===== config.mk =====
export PLATFORM = ihp-sg13g2
export DESIGN_NAME = ahb5_apb4_bridge_flat
export DESIGN_NICKNAME = d
export VERILOG_FILES = /design/src/rtl/ahb5_apb4_bridge_if.sv /design/src/rtl/ahb5_apb4_bridge.sv /design/src/flat_wrapper.sv
export SDC_FILE = /design/constraint.sdc
export NUM_CORES = 1
export LEC_CHECK = 0
export ABC_AREA = 0
export BUFFER_PORTS_ARGS = -buffer_cell sg13g2_buf_2
export CAP_MARGIN = 20
export CORE_MARGIN = 25
export CORE_UTILIZATION = 40
export CTS_BUF_LIST = sg13g2_buf_4 sg13g2_buf_8
export CTS_CLUSTER_SIZE = 6
export DETAILED_ROUTE_END_ITERATION = 10
export PLACE_DENSITY = 0.67
export SYNTH_ARGS = -nofsm -noshare
export SYNTH_HDL_FRONTEND = slang
export SYNTH_SLANG_ARGS = --single-unit

===== constraint.sdc =====
create_clock -name HCLK -period 3.8 [get_ports HCLK]
set_clock_uncertainty 0.15 [all_clocks]
set_input_delay 0.38 -clock HCLK [delete_from_list [all_inputs] [get_ports HCLK]]
set_output_delay 0.38 -clock HCLK [all_outputs]
set_load 0.01 [all_outputs]

===== src/rtl/ahb5_apb4_bridge_if.sv =====
// Bus bundle between an AHB5 manager and an APB4 completer, bridged by
// ahb5_apb4_bridge.
//   slave  : bridge view (AHB slave side in, APB master side out)
//   master : environment view (drives AHB requests, answers APB)
// Signals: HSEL HADDR HTRANS HWRITE HSIZE HPROT HNONSEC HCID HWDATA HREADY
//          HREADYOUT HRDATA HRESP PADDR PSEL PENABLE PWRITE PWDATA PSTRB
//          PRDATA PREADY PSLVERROR
interface ahb5_apb4_bridge_if;
  localparam int unsigned AW = 32;
  localparam int unsigned DW = 32;
  localparam int unsigned SW = DW / 8;

  logic          HSEL;
  logic [AW-1:0] HADDR;
  logic [1:0]    HTRANS;
  logic          HWRITE;
  logic [2:0]    HSIZE;
  logic [3:0]    HPROT;
  logic          HNONSEC;
  logic [3:0]    HCID;
  logic [DW-1:0] HWDATA;
  logic          HREADY;
  logic          HREADYOUT;
  logic [DW-1:0] HRDATA;
  logic          HRESP;

  logic [AW-1:0] PADDR;
  logic          PSEL;
  logic          PENABLE;
  logic          PWRITE;
  logic [DW-1:0] PWDATA;
  logic [SW-1:0] PSTRB;
  logic [DW-1:0] PRDATA;
  logic          PREADY;
  logic          PSLVERROR;

  modport slave (
    input  HSEL, HADDR, HTRANS, HWRITE, HSIZE, HPROT, HNONSEC, HCID, HWDATA, HREADY,
    output HREADYOUT, HRDATA, HRESP,
    output PADDR, PSEL, PENABLE, PWRITE, PWDATA, PSTRB,
    input  PRDATA, PREADY, PSLVERROR
  );

  modport master (
    output HSEL, HADDR, HTRANS, HWRITE, HSIZE, HPROT, HNONSEC, HCID, HWDATA, HREADY,
    input  HREADYOUT, HRDATA, HRESP,
    input  PADDR, PSEL, PENABLE, PWRITE, PWDATA, PSTRB,
    output PRDATA, PREADY, PSLVERROR
  );
endinterface


===== src/rtl/ahb5_apb4_bridge.sv =====
// AHB5 slave to APB4 master bridge with one outstanding transfer. Checks
// privilege, compartment-ID and security policy plus size/alignment before
// forwarding; rejected accesses get a two-cycle AHB ERROR and never reach APB.
// Ports:
//   HCLK, HRESETn   clock, synchronous active-low reset
//   bus             ahb5_apb4_bridge_if.slave (AHB slave + APB master signals)
//   ilac_priv/cid/sec  illegal-access flags, high during a policy ERROR
module ahb5_apb4_bridge #(
  parameter bit         PRIV_ONLY  = 1'b1,
  parameter bit         SEC_ONLY   = 1'b1,
  parameter bit         CID_CHK_EN = 1'b1,
  parameter logic [3:0] CID_VAL    = 4'h0
) (
  input  logic                   HCLK,
  input  logic                   HRESETn,
  ahb5_apb4_bridge_if.slave      bus,
  output logic                   ilac_priv,
  output logic                   ilac_cid,
  output logic                   ilac_sec
);
  localparam int unsigned AW = 32;
  localparam int unsigned DW = 32;
  localparam int unsigned SW = 4;

  typedef enum logic [2:0] {IDLE, WDAT, SETUP, ACCESS, ERR1, ERR2} state_t;

  state_t        state_q, state_d;
  logic [AW-1:0] addr_q;
  logic          write_q;
  logic [1:0]    size_q;
  logic [2:0]    pol_q, pol_d;     // {priv, cid, sec} of the current transfer

  logic          accept;
  logic          v_priv, v_sec, v_cid, fmt_err;
  logic [SW-1:0] strb;
  logic          hreadyout_d, hresp_d, psel_d, penable_d;
  logic [2:0]    ilac_d;

  logic          unused_prot;
  assign unused_prot = ^{bus.HPROT[3:2], bus.HPROT[0]};

  // Address-phase qualification and access policy
  assign accept  = (state_q == IDLE) && bus.HSEL && bus.HREADY && bus.HTRANS[1];
  assign v_priv  = PRIV_ONLY  && !bus.HPROT[1];
  assign v_sec   = SEC_ONLY   && bus.HNONSEC;
  assign v_cid   = CID_CHK_EN && (bus.HCID != CID_VAL);
  assign fmt_err = (bus.HSIZE > 3'd2) ||
                   ((bus.HSIZE == 3'd1) && bus.HADDR[0]) ||
                   ((bus.HSIZE == 3'd2) && (bus.HADDR[1:0] != 2'b00));

  // Byte lanes of the latched transfer; reads carry no strobes
  always_comb begin
    strb = '0;
    if (write_q) begin
      case (size_q)
        2'd0:    strb = SW'(4'b0001 << addr_q[1:0]);
        2'd1:    strb = SW'(4'b0011 << {addr_q[1], 1'b0});
        default: strb = 4'b1111;
      endcase
    end
  end

  // Next state and next registered output values
  always_comb begin
    state_d = state_q;
    pol_d   = pol_q;
    case (state_q)
      IDLE: begin
        if (accept) begin
          pol_d   = {v_priv, v_cid, v_sec};
          state_d = (v_priv || v_cid || v_sec || fmt_err) ? ERR1 : WDAT;
        end
      end
      WDAT:   state_d = SETUP;
      SETUP:  state_d = ACCESS;
      ACCESS: begin
        if (bus.PREADY) begin
          state_d = bus.PSLVERROR ? ERR1 : IDLE;
          pol_d   = 3'b000;
        end
      end
      ERR1:    state_d = ERR2;
      ERR2:    state_d = IDLE;
      default: state_d = IDLE;
    endcase

    hreadyout_d = (state_d == IDLE) || (state_d == ERR2);
    hresp_d     = (state_d == ERR1) || (state_d == ERR2);
    psel_d      = (state_d == SETUP) || (state_d == ACCESS);
    penable_d   = (state_d == ACCESS);
    ilac_d      = hresp_d ? pol_d : 3'b000;
  end

  // State, latched transfer and registered outputs
  always_ff @(posedge HCLK) begin
    if (!HRESETn) begin
      state_q       <= IDLE;
      addr_q        <= '0;
      write_q       <= 1'b0;
      size_q        <= '0;
      pol_q         <= '0;
      bus.HREADYOUT <= 1'b1;
      bus.HRESP     <= 1'b0;
      bus.HRDATA    <= '0;
      bus.PADDR     <= '0;
      bus.PSEL      <= 1'b0;
      bus.PENABLE   <= 1'b0;
      bus.PWRITE    <= 1'b0;
      bus.PWDATA    <= '0;
      bus.PSTRB     <= '0;
      ilac_priv     <= 1'b0;
      ilac_cid      <= 1'b0;
      ilac_sec      <= 1'b0;
    end else begin
      state_q       <= state_d;
      pol_q         <= pol_d;
      bus.HREADYOUT <= hreadyout_d;
      bus.HRESP     <= hresp_d;
      bus.PSEL      <= psel_d;
      bus.PENABLE   <= penable_d;
      {ilac_priv, ilac_cid, ilac_sec} <= ilac_d;

      if (accept) begin
        addr_q  <= bus.HADDR;
        write_q <= bus.HWRITE;
        size_q  <= bus.HSIZE[1:0];
      end

      // Data phase: load APB request so it is stable from SETUP to ACCESS end
      if (state_q == WDAT) begin
        bus.PADDR  <= addr_q;
        bus.PWRITE <= write_q;
        bus.PSTRB  <= strb;
        if (write_q) bus.PWDATA <= bus.HWDATA;
      end

      if ((state_q == ACCESS) && bus.PREADY && !bus.PSLVERROR && !write_q)
        bus.HRDATA <= bus.PRDATA;
    end
  end
endmodule

===== src/flat_wrapper.sv =====
// flat-port wrapper written by rule: the top's interface ports become plain ports
module ahb5_apb4_bridge_flat 
#(
  parameter bit         PRIV_ONLY  = 1'b1,
  parameter bit         SEC_ONLY   = 1'b1,
  parameter bit         CID_CHK_EN = 1'b1,
  parameter logic [3:0] CID_VAL    = 4'h0
)
  (HCLK, HRESETn, ilac_priv, ilac_cid, ilac_sec, bus_HSEL, bus_HADDR, bus_HTRANS, bus_HWRITE, bus_HSIZE, bus_HPROT, bus_HNONSEC, bus_HCID, bus_HWDATA, bus_HREADY, bus_HREADYOUT, bus_HRDATA, bus_HRESP, bus_PADDR, bus_PSEL, bus_PENABLE, bus_PWRITE, bus_PWDATA, bus_PSTRB, bus_PRDATA, bus_PREADY, bus_PSLVERROR);
  ahb5_apb4_bridge_if bus_i ();
  input  logic HCLK;
  input  logic HRESETn;
  output logic ilac_priv;
  output logic ilac_cid;
  output logic ilac_sec;
  input wire logic [$bits(bus_i.HSEL)-1:0] bus_HSEL;
  input wire logic [$bits(bus_i.HADDR)-1:0] bus_HADDR;
  input wire logic [$bits(bus_i.HTRANS)-1:0] bus_HTRANS;
  input wire logic [$bits(bus_i.HWRITE)-1:0] bus_HWRITE;
  input wire logic [$bits(bus_i.HSIZE)-1:0] bus_HSIZE;
  input wire logic [$bits(bus_i.HPROT)-1:0] bus_HPROT;
  input wire logic [$bits(bus_i.HNONSEC)-1:0] bus_HNONSEC;
  input wire logic [$bits(bus_i.HCID)-1:0] bus_HCID;
  input wire logic [$bits(bus_i.HWDATA)-1:0] bus_HWDATA;
  input wire logic [$bits(bus_i.HREADY)-1:0] bus_HREADY;
  output wire logic [$bits(bus_i.HREADYOUT)-1:0] bus_HREADYOUT;
  output wire logic [$bits(bus_i.HRDATA)-1:0] bus_HRDATA;
  output wire logic [$bits(bus_i.HRESP)-1:0] bus_HRESP;
  output wire logic [$bits(bus_i.PADDR)-1:0] bus_PADDR;
  output wire logic [$bits(bus_i.PSEL)-1:0] bus_PSEL;
  output wire logic [$bits(bus_i.PENABLE)-1:0] bus_PENABLE;
  output wire logic [$bits(bus_i.PWRITE)-1:0] bus_PWRITE;
  output wire logic [$bits(bus_i.PWDATA)-1:0] bus_PWDATA;
  output wire logic [$bits(bus_i.PSTRB)-1:0] bus_PSTRB;
  input wire logic [$bits(bus_i.PRDATA)-1:0] bus_PRDATA;
  input wire logic [$bits(bus_i.PREADY)-1:0] bus_PREADY;
  input wire logic [$bits(bus_i.PSLVERROR)-1:0] bus_PSLVERROR;
  assign bus_i.HSEL = bus_HSEL;
  assign bus_i.HADDR = bus_HADDR;
  assign bus_i.HTRANS = bus_HTRANS;
  assign bus_i.HWRITE = bus_HWRITE;
  assign bus_i.HSIZE = bus_HSIZE;
  assign bus_i.HPROT = bus_HPROT;
  assign bus_i.HNONSEC = bus_HNONSEC;
  assign bus_i.HCID = bus_HCID;
  assign bus_i.HWDATA = bus_HWDATA;
  assign bus_i.HREADY = bus_HREADY;
  assign bus_HREADYOUT = bus_i.HREADYOUT;
  assign bus_HRDATA = bus_i.HRDATA;
  assign bus_HRESP = bus_i.HRESP;
  assign bus_PADDR = bus_i.PADDR;
  assign bus_PSEL = bus_i.PSEL;
  assign bus_PENABLE = bus_i.PENABLE;
  assign bus_PWRITE = bus_i.PWRITE;
  assign bus_PWDATA = bus_i.PWDATA;
  assign bus_PSTRB = bus_i.PSTRB;
  assign bus_i.PRDATA = bus_PRDATA;
  assign bus_i.PREADY = bus_PREADY;
  assign bus_i.PSLVERROR = bus_PSLVERROR;
  ahb5_apb4_bridge #(.PRIV_ONLY(PRIV_ONLY), .SEC_ONLY(SEC_ONLY), .CID_CHK_EN(CID_CHK_EN), .CID_VAL(CID_VAL)) u_core (.HCLK(HCLK), .HRESETn(HRESETn), .bus(bus_i), .ilac_priv(ilac_priv), .ilac_cid(ilac_cid), .ilac_sec(ilac_sec));
endmodule

===== ihp-sg13g2_excerpts/config.mk =====
# Some lines of ihp-sg13g2/config.mk
# A value set with ?= is a default, which the design's own settings replace.
export DONT_USE_CELLS += \
sg13g2_lgcp_1 \
sg13g2_sighold \
sg13g2_slgcp_1 \
sg13g2_dfrbp_2
export MIN_ROUTING_LAYER    ?= Metal2
export MAX_ROUTING_LAYER    ?= Metal5

===== ihp-sg13g2_excerpts/tech.lef =====
# Some lines of ihp-sg13g2/lef/sg13g2_tech.lef
LAYER Metal2
  TYPE ROUTING ;
  DIRECTION VERTICAL ;
  PITCH 0.48 ;
  WIDTH 0.20 ;
END Metal2
LAYER Metal3
  TYPE ROUTING ;
  DIRECTION HORIZONTAL ;
  PITCH 0.42 ;
  WIDTH 0.20 ;
END Metal3
LAYER Metal4
  TYPE ROUTING ;
  DIRECTION VERTICAL ;
  PITCH 0.48 ;
  WIDTH 0.20 ;
END Metal4
LAYER Metal5
  TYPE ROUTING ;
  DIRECTION HORIZONTAL ;
  PITCH 0.42 ;
  WIDTH 0.20 ;
END Metal5
# Some lines of ihp-sg13g2/lef/sg13g2_stdcell.lef
SITE CoreSite
  CLASS CORE ;
  SIZE 0.48 BY 3.78 ;
END CoreSite

===== ihp-sg13g2_excerpts/setRC.tcl =====
# Some lines of ihp-sg13g2/setRC.tcl
# Resistance in kohm and capacitance in pF, per um of wire. Final timing uses extracted values instead.
set_layer_rc -layer Metal2 -resistance 2.53519E-03 -capacitance 1.69121E-04
set_layer_rc -layer Metal3 -resistance 1.54329E-03 -capacitance 1.82832E-04
set_layer_rc -layer Metal4 -resistance 6.31424E-04 -capacitance 1.66454E-04
set_layer_rc -layer Metal5 -resistance 6.84051E-04 -capacitance 8.57431E-05
set_wire_rc -signal -resistance 2.07259E-03 -capacitance 1.73072E-04
set_wire_rc -clock -resistance 2.48603E-03 -capacitance 1.44812E-04

===== ihp-sg13g2_excerpts/cells.lib =====
/* Excerpt of the cell library that the flow read, with its values unchanged. Cells: for some kinds
   of gate, the type with the most total area after synthesis (run 1). Some cells of the worst setup
   path after layout (run 1) are included. Delay tables are given for some arcs of that path, cut to
   the rows and columns near its slews and loads. Of an arc's conditions, only those that set its
   delay on the path are kept. Further tables are examples, with their first few index points only.
   Everything else is left out. */
/* ihp-sg13g2/lib/sg13g2_stdcell_typ_1p20V_25C.lib */
library (sg13g2_stdcell_typ_1p20V_25C) {
  delay_model : table_lookup;
  capacitive_load_unit (1,pf);
  leakage_power_unit : "1pW";
  time_unit : "1ns";
  voltage_unit : "1V";
  nom_temperature : 25;
  nom_voltage : 1.2;
  operating_conditions (sg13g2_stdcell_typ_1p20V_25C) {
    process : 1;
    temperature : 25;
    voltage : 1.2;
  }
  lu_table_template (TIMING_DELAY_7x7ds1) {
    variable_1 : input_net_transition;
    variable_2 : total_output_net_capacitance;
  }
  power_lut_template (passive_POWER_7x1ds1) {
    variable_1 : input_transition_time;
  }
  cell (sg13g2_and2_1) {
    area : 9.072;
    pin (X) {
      direction : "output";
      function : "(A*B)";
      max_capacitance : 0.3;
      timing () {
        related_pin : "B";
        timing_sense : positive_unate;
        timing_type : combinational;
        cell_fall (TIMING_DELAY_7x7ds1) {
          index_1 ("0.0186, 0.0966");
          index_2 ("0.001, 0.0234");
          values ( \
            "0.0614448, 0.117965", \
            "0.0973659, 0.155017" \
          );
        }
      }
    }
    pin (A) {
      direction : "input";
      capacitance : 0.00254256;
    }
    pin (B) {
      direction : "input";
      capacitance : 0.00253612;
    }
  }
  cell (sg13g2_dfrbpq_1) {
    area : 48.9888;
    cell_leakage_power : 510.516;
    pin (Q) {
      direction : "output";
      function : "IQ";
      max_capacitance : 0.3;
    }
    pin (CLK) {
      direction : "input";
      capacitance : 0.00276968;
      internal_power () {
        rise_power (passive_POWER_7x1ds1) {
          index_1 ("0.0186, 0.0966, 0.174");
          values ( \
            "0.0110468, 0.0106605, 0.0106869" \
          );
        }
      }
    }
    pin (D) {
      direction : "input";
      capacitance : 0.00141962;
    }
    pin (RESET_B) {
      direction : "input";
      capacitance : 0.00508666;
    }
    ff (IQ,IQN) {
      clear : "RESET_B'";
      clocked_on : "CLK";
      next_state : "D";
    }
  }
  cell (sg13g2_mux2_1) {
    area : 18.144;
    cell_leakage_power : 246.339;
    pin (X) {
      direction : "output";
      function : "(!S*A0)+(S*A1)";
      max_capacitance : 0.3;
      timing () {
        related_pin : "S";
        timing_sense : negative_unate;
        timing_type : combinational;
        when : "(A0 * !A1)";
        cell_fall (TIMING_DELAY_7x7ds1) {
          index_1 ("0.174, 0.3294");
          index_2 ("0.001, 0.0234");
          values ( \
            "0.193266, 0.259153", \
            "0.223782, 0.289763" \
          );
        }
      }
    }
    pin (A0) {
      direction : "input";
      capacitance : 0.00278055;
    }
    pin (A1) {
      direction : "input";
      capacitance : 0.00288461;
    }
    pin (S) {
      direction : "input";
      capacitance : 0.00505031;
    }
  }
  cell (sg13g2_nand2_1) {
    area : 7.2576;
    cell_leakage_power : 81.2456;
    pin (Y) {
      direction : "output";
      function : "!(A*B)";
      max_capacitance : 0.3;
    }
    pin (A) {
      direction : "input";
      capacitance : 0.00288593;
    }
    pin (B) {
      direction : "input";
      capacitance : 0.00297812;
    }
  }
  cell (sg13g2_nand2b_2) {
    area : 14.5152;
    pin (Y) {
      direction : "output";
      function : "!(!A_N*B)";
      max_capacitance : 0.6;
      timing () {
        related_pin : "A_N";
        timing_sense : positive_unate;
        timing_type : combinational;
        cell_rise (TIMING_DELAY_7x7ds1) {
          index_1 ("0.0186, 0.0966, 0.174");
          index_2 ("0.001, 0.0468, 0.078");
          values ( \
            "0.0679004, 0.13623, 0.179769", \
            "0.107314, 0.176272, 0.219833", \
            "0.133942, 0.204032, 0.247426" \
          );
        }
      }
    }
    pin (A_N) {
      direction : "input";
      capacitance : 0.00219968;
    }
    pin (B) {
      direction : "input";
      capacitance : 0.00561566;
    }
  }
  cell (sg13g2_or4_1) {
    area : 14.5152;
    pin (X) {
      direction : "output";
      function : "(A+B+C+D)";
      max_capacitance : 0.3;
      timing () {
        related_pin : "C";
        timing_sense : positive_unate;
        timing_type : combinational;
        cell_rise (TIMING_DELAY_7x7ds1) {
          index_1 ("0.0186, 0.0966");
          index_2 ("0.039, 0.0648");
          values ( \
            "0.173918, 0.24555", \
            "0.214187, 0.285998" \
          );
        }
      }
    }
    pin (A) {
      direction : "input";
      capacitance : 0.00258785;
    }
    pin (B) {
      direction : "input";
      capacitance : 0.00249715;
    }
    pin (C) {
      direction : "input";
      capacitance : 0.00246439;
    }
    pin (D) {
      direction : "input";
      capacitance : 0.00238229;
    }
  }
}

# Use of the excerpt's cells after synthesis (run 1)
# synth_cells_by_type
cell_type,count,area_um2
dfrbpq_1,147,7201.4
mux2_1,60,1088.6
nand2_1,104,754.8
and2_1,63,571.5
nand2b_2,1,14.5
or4_1,1,14.5
other types (24),214,2177.1
all cells,590,11822.4

# Worst setup path after layout (run 1), arc by arc
# Extracted parasitics: loads include the wires, and delays are computed at the effective capacitance, not at the whole load.
# layout_path_start
path_type,register to register
launch_clock_arrival_ns,0.3030
# layout_arcs
cell_type,arc,edges,input_wire_delay_ns,in_slew_ns,fanout,output_load_pF,cell_delay_ns,out_arrival_ns
dfrbpq_1,CLK->Q,rise->rise,0.0000,0.0261,3,0.0164,0.2048,0.5077
buf_1,A->X,rise->rise,0.0001,0.0748,7,0.0316,0.1625,0.6703
nand2b_2,A_N->Y,rise->rise,0.0004,0.1346,7,0.0303,0.1648,0.8354
or4_1,C->X,rise->rise,0.0001,0.0782,7,0.0483,0.2297,1.0652
buf_1,A->X,rise->rise,0.0014,0.2024,6,0.0344,0.2070,1.2735
buf_1,A->X,rise->rise,0.0005,0.1463,8,0.0571,0.2565,1.5305
buf_1,A->X,rise->rise,0.0009,0.2368,8,0.0513,0.2612,1.7925
mux2_1,S->X,rise->fall,0.0003,0.2138,1,0.0066,0.2174,2.0102
and2_1,B->X,fall->fall,0.0001,0.0438,1,0.0031,0.0784,2.0887
# layout_capture
arrival_time_ns,2.0887
required_ns,3.8357
slack_ns,1.7470

==> impl_metrics.json, run 1 <==
{
  "power_mw": 3.75,
  "synth_top_area_share": 0.609,
  "crit_family": "buffers and inverters",
  "syn_area_mm2": 0.0118,
  "start_util": 0.406,
  "p_sw_mw": 0.587,
  "rsz0062_at_grt": "false",
  "drv_fanout": 1,
  "instances_no_fill": 1029,
  "antenna_found_initial": 0,
  "clock_path_buffers": 3,
  "n_antenna_cell": 0,
  "clkTransAtPathRegs_ns": 0.03,
  "drcViolationCount": 0,
  "cts_tree": "built",
  "cp_common_cell": "buf_1",
  "hold_start": "bus_HADDR[29]",
  "wl_metal4_um": 227,
  "post_cts_resized": 0,
  "swShare": 0.157,
  "peakVddDrop_v": 0.00582,
  "grt_pass1_wl_um": 37700,
  "drive_above_1_share": 0.266,
  "fillers": 1654,
  "grt_start_max_net_pins": 17,
  "ctsHoldBuffers": 0,
  "synthCells": 590,
  "power_leakage_nw": 911,
  "slew_headroom": 0.778,
  "die_area_mm2": 0.0492,
  "wl_metal3_um": 11000,
  "drt_iter0_drc": 195,
  "critPathLaunchType": "flop",
  "grt_pass1_vias": 5284,
  "vias": 4889,
  "endpoint_kind": "flop",
  "max_stage_delay_ns": 0.26,
  "hold_viol_final": 0,
  "wl_per_cell_um": 25.2,
  "path_buf_inv": 4,
  "post-cts-setup-buffers": 0,
  "p_per_area_mw_per_mm2": 236,
  "r2r_setup_slack_ns": 1.75,
  "ys_types": 30,
  "wl_metal2_um": 14600,
  "n_tap_cell": 0,
  "synthToLayoutAreaGrowth_pct": 34.4,
  "setup_tns_ns": 0,
  "htreeDepth": 5,
  "crit_path_top_delay_cell": "buf_1",
  "nets": 1135,
  "syn_avg_cell_area_um2": 20.0,
  "synth_ff_type": "dfrbpq_1",
  "synth_most_common_cell": "dfrbpq_1",
  "startpoint": "u_core.state_q[2]",
  "synthTopCellsByCount": "dfrbpq_1, nand2_1, a21oi_1",
  "clock_sinks": 147,
  "fp.dieW_um": 222,
  "boundaryPins": 225,
  "fp.coreArea_mm2": 0.0291,
  "maxCapViolations": 0,
  "crit_chain": "buf_1 > nand2b_2 > or4_1 > buf_1 > buf_1 > buf_1 > mux2_1 > and2_1",
  "internal_power_mw": 3.16,
  "place_congestion": 0.576,
  "crit_arrival_ns": 2.09,
  "num_rows": 45,
  "r2r_cells": 8,
  "final_area_mm2": 0.0159,
  "timing.hold.ws_ns": 0.0979,
  "dpl.hpwl_um": 21200,
  "gr-total-overflow": 0,
  "outcome": "finished with violations",
  "slew_violations": 0,
  "track_usage": 0.0698,
  "pwr-share-seq": 0.572,
  "synth-seq-cells": 147,
  "clock.fmax_mhz": 487,
  "ys_top_cells_by_area": "dfrbpq_1, mux2_1, nand2_1, a21oi_1, and2_1",
  "die_h_um": 222,
  "path_depth": 8,
  "dp.cells": 967,
  "antenna_left": 0,
  "worstReg2RegEnd": "u_core.bus.HRDATA[28]",
  "crit_required_ns": 3.84,
  "fin_crit_ns": 2.05,
  "yosys_warnings": 1,
  "clockPowerShare": 0.385,
  "yosysTopAreaCell": "dfrbpq_1",
  "cts_root_buffer": "buf_8",
  "viasPerCell": 4.75,
  "crit_end": "u_core.bus.HRDATA[28]",
  "firstDrtPassIters": 4,
  "routed_wl_um": 25900,
  "crit_fanout": 8,
  "tightest_slew_ns": 0.557,
  "place_area_mm2": 0.0147,
  "violations": "fanout limit",
  "setup_viol_count_final": 0,
  "yosysSeqAreaShare": 0.609,
  "portBuffers": 220,
  "post-route-period-util": 0.540,
  "hold_class": "input pin to flop",
  "worstSetupPathType": "flop to flop",
  "worstReg2RegStart": "u_core.state_q[2]",
  "numCtsBuffers": 49,
  "p_comb_frac": 0.044,
  "clock_latency_ns": 0.30
}
==> power by group through the flow <==
stage	Combinational (mW)	Sequential, mW	Clock, mW
CTS	0.164	2.14	1.47
global placement	0.161	2.16	0
global route	0.183	2.14	1.55
detailed placement	0.163	2.16	0
floorplan	0.103	2.16	0
finish	0.164	2.14	1.44
==> stage by stage <==
stage	worst slack [ns]	utilization
after global routing	1.60	0.545
final	1.75	0.545
after floorplan	2.50	-
after detailed placement	1.73	0.503
after global placement	1.74	0.503
after CTS	1.73	0.545
==> per-layer routing <==
metal	track usage	part of all wire	vias up
Metal1	-	-	2793
Metal5	0	0.00054	-
Metal3	0.108	0.43	26
Metal4	0	0.0088	2
Metal2	0.179	0.56	2068
==> state kept, by name, summed over array words and instances (netlist names), 2 cells and up <==
register / count
u_core.bus.PSTRB: 4
u_core.pol_q: 3
u_core.bus.PADDR: 32
u_core.size_q: 2
u_core.bus.HRDATA: 32
u_core.addr_q: 32
u_core.bus.PWDATA: 32
u_core.state_q: 2
==> tightest hold or removal path, delay by kind of cell <==
family,cells,cell delay [ns]
AND/OR/NAND/NOR,1,0.03
AO/OA/AOI/OAI,1,0.05
buffers and inverters,1,0.06
==> placed cells by master (no fill, tap or decap), types with 5 or more instances in the layout <==
master | Yosys | layout
buf_2 | 11 | 220
buf_8 | 5 | 49
nand2b_1 | 35 | 35
nand2_1 | 104 | 104
inv_1 | 8 | 21
dfrbpq_1 | 147 | 147
o21ai_1 | 6 | 6
a21oi_1 | 77 | 77
a22oi_1 | 5 | 5
buf_1 | 19 | 55
mux2_1 | 60 | 60
nor2_1 | 12 | 12
tiehi | 1 | 147
nor3_1 | 5 | 5
and2_1 | 63 | 63
==> how the worst min path moves through the flow <==
stage,slack [ns],cells past startpoint,to
after global routing,0.06,3,u_core.addr_q[12]
after detailed placement,0.14,2,u_core.addr_q[20]
after global placement,0.14,2,u_core.addr_q[29]
final,0.1,3,u_core.addr_q[29]
after CTS,0.07,3,u_core.bus.PWDATA[13]
after floorplan,0.13,2,u_core.addr_q[10]
==> cell families (layout without fill, tap and decap cells) <==
family,Yosys count,in the layout,synth area share
AO/OA/AOI/OAI,92,92,0.0732
flip-flops,147,147,0.609
AND/OR/NAND/NOR,235,235,0.165
XOR/XNOR,1,1,0.00123
buffers and inverters,52,345,0.0552
multiplexers,62,62,0.0955
other,1,147,0.000614
==> cell type report <==
cell class / count / area, um^2 / area share
clock inverters: 13 / 70.8 / 0.00445
inverters: 8 / 43.5 / 0.00274
repair buffers: 275 / 2400 / 0.151
tie cells: 147 / 1070 / 0.0671
clock buffers: 49 / 1160 / 0.0727
multi-input cells: 390 / 3960 / 0.249
flip-flops and latches: 147 / 7200 / 0.453
No activity file was read; power rests on OpenSTA's default activity.
==> inputs of run 2 (changes only) <==
==> constraint.sdc (replaced) <==
create_clock -name HCLK -period 1.9 [get_ports HCLK]
set_clock_uncertainty 0.15 [all_clocks]
set_input_delay 0.19 -clock HCLK [delete_from_list [all_inputs] [get_ports HCLK]]
set_output_delay 0.19 -clock HCLK [all_outputs]
set_load 0.01 [all_outputs]
==> impl_metrics.json, run 2 (synthesis gave the netlist of run 1 again) <==
{
  "place_area_mm2": 0.0148,
  "utilization": 0.604,
  "die_area_mm2": 0.0492,
  "dpl_worst_slack_ns": 0.368,
  "cts_root_buffer": "buf_8",
  "setup_slack_ns": 0.363,
  "start_util": 0.406,
  "setup_viol_count_final": 0,
  "outcome": "finished with violations",
  "timing.hold.ws_ns": 0.0178,
  "numCtsBuffers": 49,
  "antenna_found_initial": 0,
  "routed_wl_um": 28700,
  "endpoint_kind": "flop",
  "critPathLaunchType": "input pin",
  "clock_path_buffers": 3,
  "post-cts-setup-buffers": 0,
  "final_common_cell": "buf_2",
  "pwr-share-seq": 0.560,
  "ctsHoldBuffers": 94,
  "slew_headroom": 0.851,
  "topRoutingLayerUsed": "Metal5",
  "die_h_um": 222,
  "wl_metal2_um": 16200,
  "drv_fanout": 1,
  "worstSetupPathType": "input pin to flop",
  "hold_class": "input pin to flop",
  "dpl.hpwl_um": 21700,
  "grt_start_max_net_pins": 17,
  "swShare": 0.160,
  "wl_metal3_um": 11900,
  "nets": 1242,
  "portBuffers": 220,
  "clock_sinks": 147,
  "clock.fmax_mhz": 651,
  "setup_tns_ns": 0,
  "hold_viol_final": 0,
  "power_leakage_nw": 855,
  "viasPerCell": 4.83,
  "htreeDepth": 5,
  "drive_above_1_share": 0.248,
  "fin_crit_ns": 1.54,
  "post_cts_resized": 0,
  "boundaryPins": 225,
  "clockPowerShare": 0.379,
  "crit_required_ns": 1.93,
  "fp.coreArea_mm2": 0.0291,
  "layout_common_cells": "buf_2, dfrbpq_1, tiehi, nand2_1, dlygate4sd3_1",
  "p_per_area_mw_per_mm2": 434,
  "n_tap_cell": 0,
  "wl_metal4_um": 645,
  "rsz0062_at_grt": "false",
  "instances_no_fill": 1136,
  "antenna_left": 0,
  "clkTransAtPathRegs_ns": 0.03,
  "fp.dieW_um": 222,
  "final_area_mm2": 0.0176,
  "grt_pass1_wl_um": 42200,
  "internal_power_mw": 6.43,
  "track_usage": 0.0774,
  "slew_violations": 0,
  "post-route-period-util": 0.809,
  "synthToLayoutAreaGrowth_pct": 49.0,
  "firstDrtPassIters": 4,
  "cts_tree": "built",
  "dp.cells": 975,
  "num_rows": 45,
  "drcViolationCount": 0,
  "vias": 5492,
  "power_mw": 7.65,
  "gr-total-overflow": 0,
  "n_antenna_cell": 0,
  "peakVddDrop_v": 0.00612,
  "tightest_slew_ns": 0.373,
  "wl_per_cell_um": 25.3,
  "crit_fanout": 8,
  "place_congestion": 0.581,
  "violations": "fanout limit",
  "p_comb_frac": 0.061,
  "grt_pass1_vias": 5811,
  "p_sw_mw": 1.22,
  "crit_arrival_ns": 1.57,
  "clock_latency_ns": 0.30,
  "maxCapViolations": 0,
  "drt_iter0_drc": 274
}
## run 2: area by class of cell
| class | count | area, um^2 |
|---|---|---|
| tie cells | 147 | 1070 |
| multi-input cells | 390 | 3960 |
| fillers | 1482 | 11500 |
| repair buffers | 382 | 4120 |
| clock buffers | 49 | 1160 |
| inverters | 8 | 43.5 |
| clock inverters | 13 | 70.8 |
| flip-flops and latches | 147 | 7200 |
## run 2: power by group through the flow
| stage | Sequential (mW) | Combinational, mW | Clock, mW |
|---|---|---|---|
| CTS | 4.28 | 0.455 | 2.96 |
| global placement | 4.32 | 0.327 | 0 |
| global route | 4.28 | 0.513 | 3.10 |
| detailed placement | 4.32 | 0.331 | 0 |
| floorplan | 4.31 | 0.206 | 0 |
| finish | 4.28 | 0.467 | 2.90 |
## run 2: final timing paths
kind                     startpoint               endpoint  slack (ns)  cells past startpoint
hold reg to reg   u_core.addr_q[28]      u_core.addr_q[28]        0.14                      2
hold / removal       bus_PRDATA[29]  u_core.bus.HRDATA[29]        0.02                      3
setup / recovery         bus_PREADY  u_core.bus.HRDATA[23]        0.36                      7
setup reg to reg    u_core.bus.PSEL  u_core.bus.HRDATA[23]        0.37                      5
## run 2: routing by layer
metal,global-route usage,vias to the layer above
Metal1,-,3013
Metal2,0.204,2382
Metal3,0.115,95
Metal4,0.000452,2
Metal5,0,-
## run 2: worst max-delay path: stages
cell and delay, ns:
dlygate4sd3_1 0.36, buf_2 0.09, nand2_1 0.11, or4_1 0.32, buf_1 0.23, mux2_1 0.19, and2_1 0.09
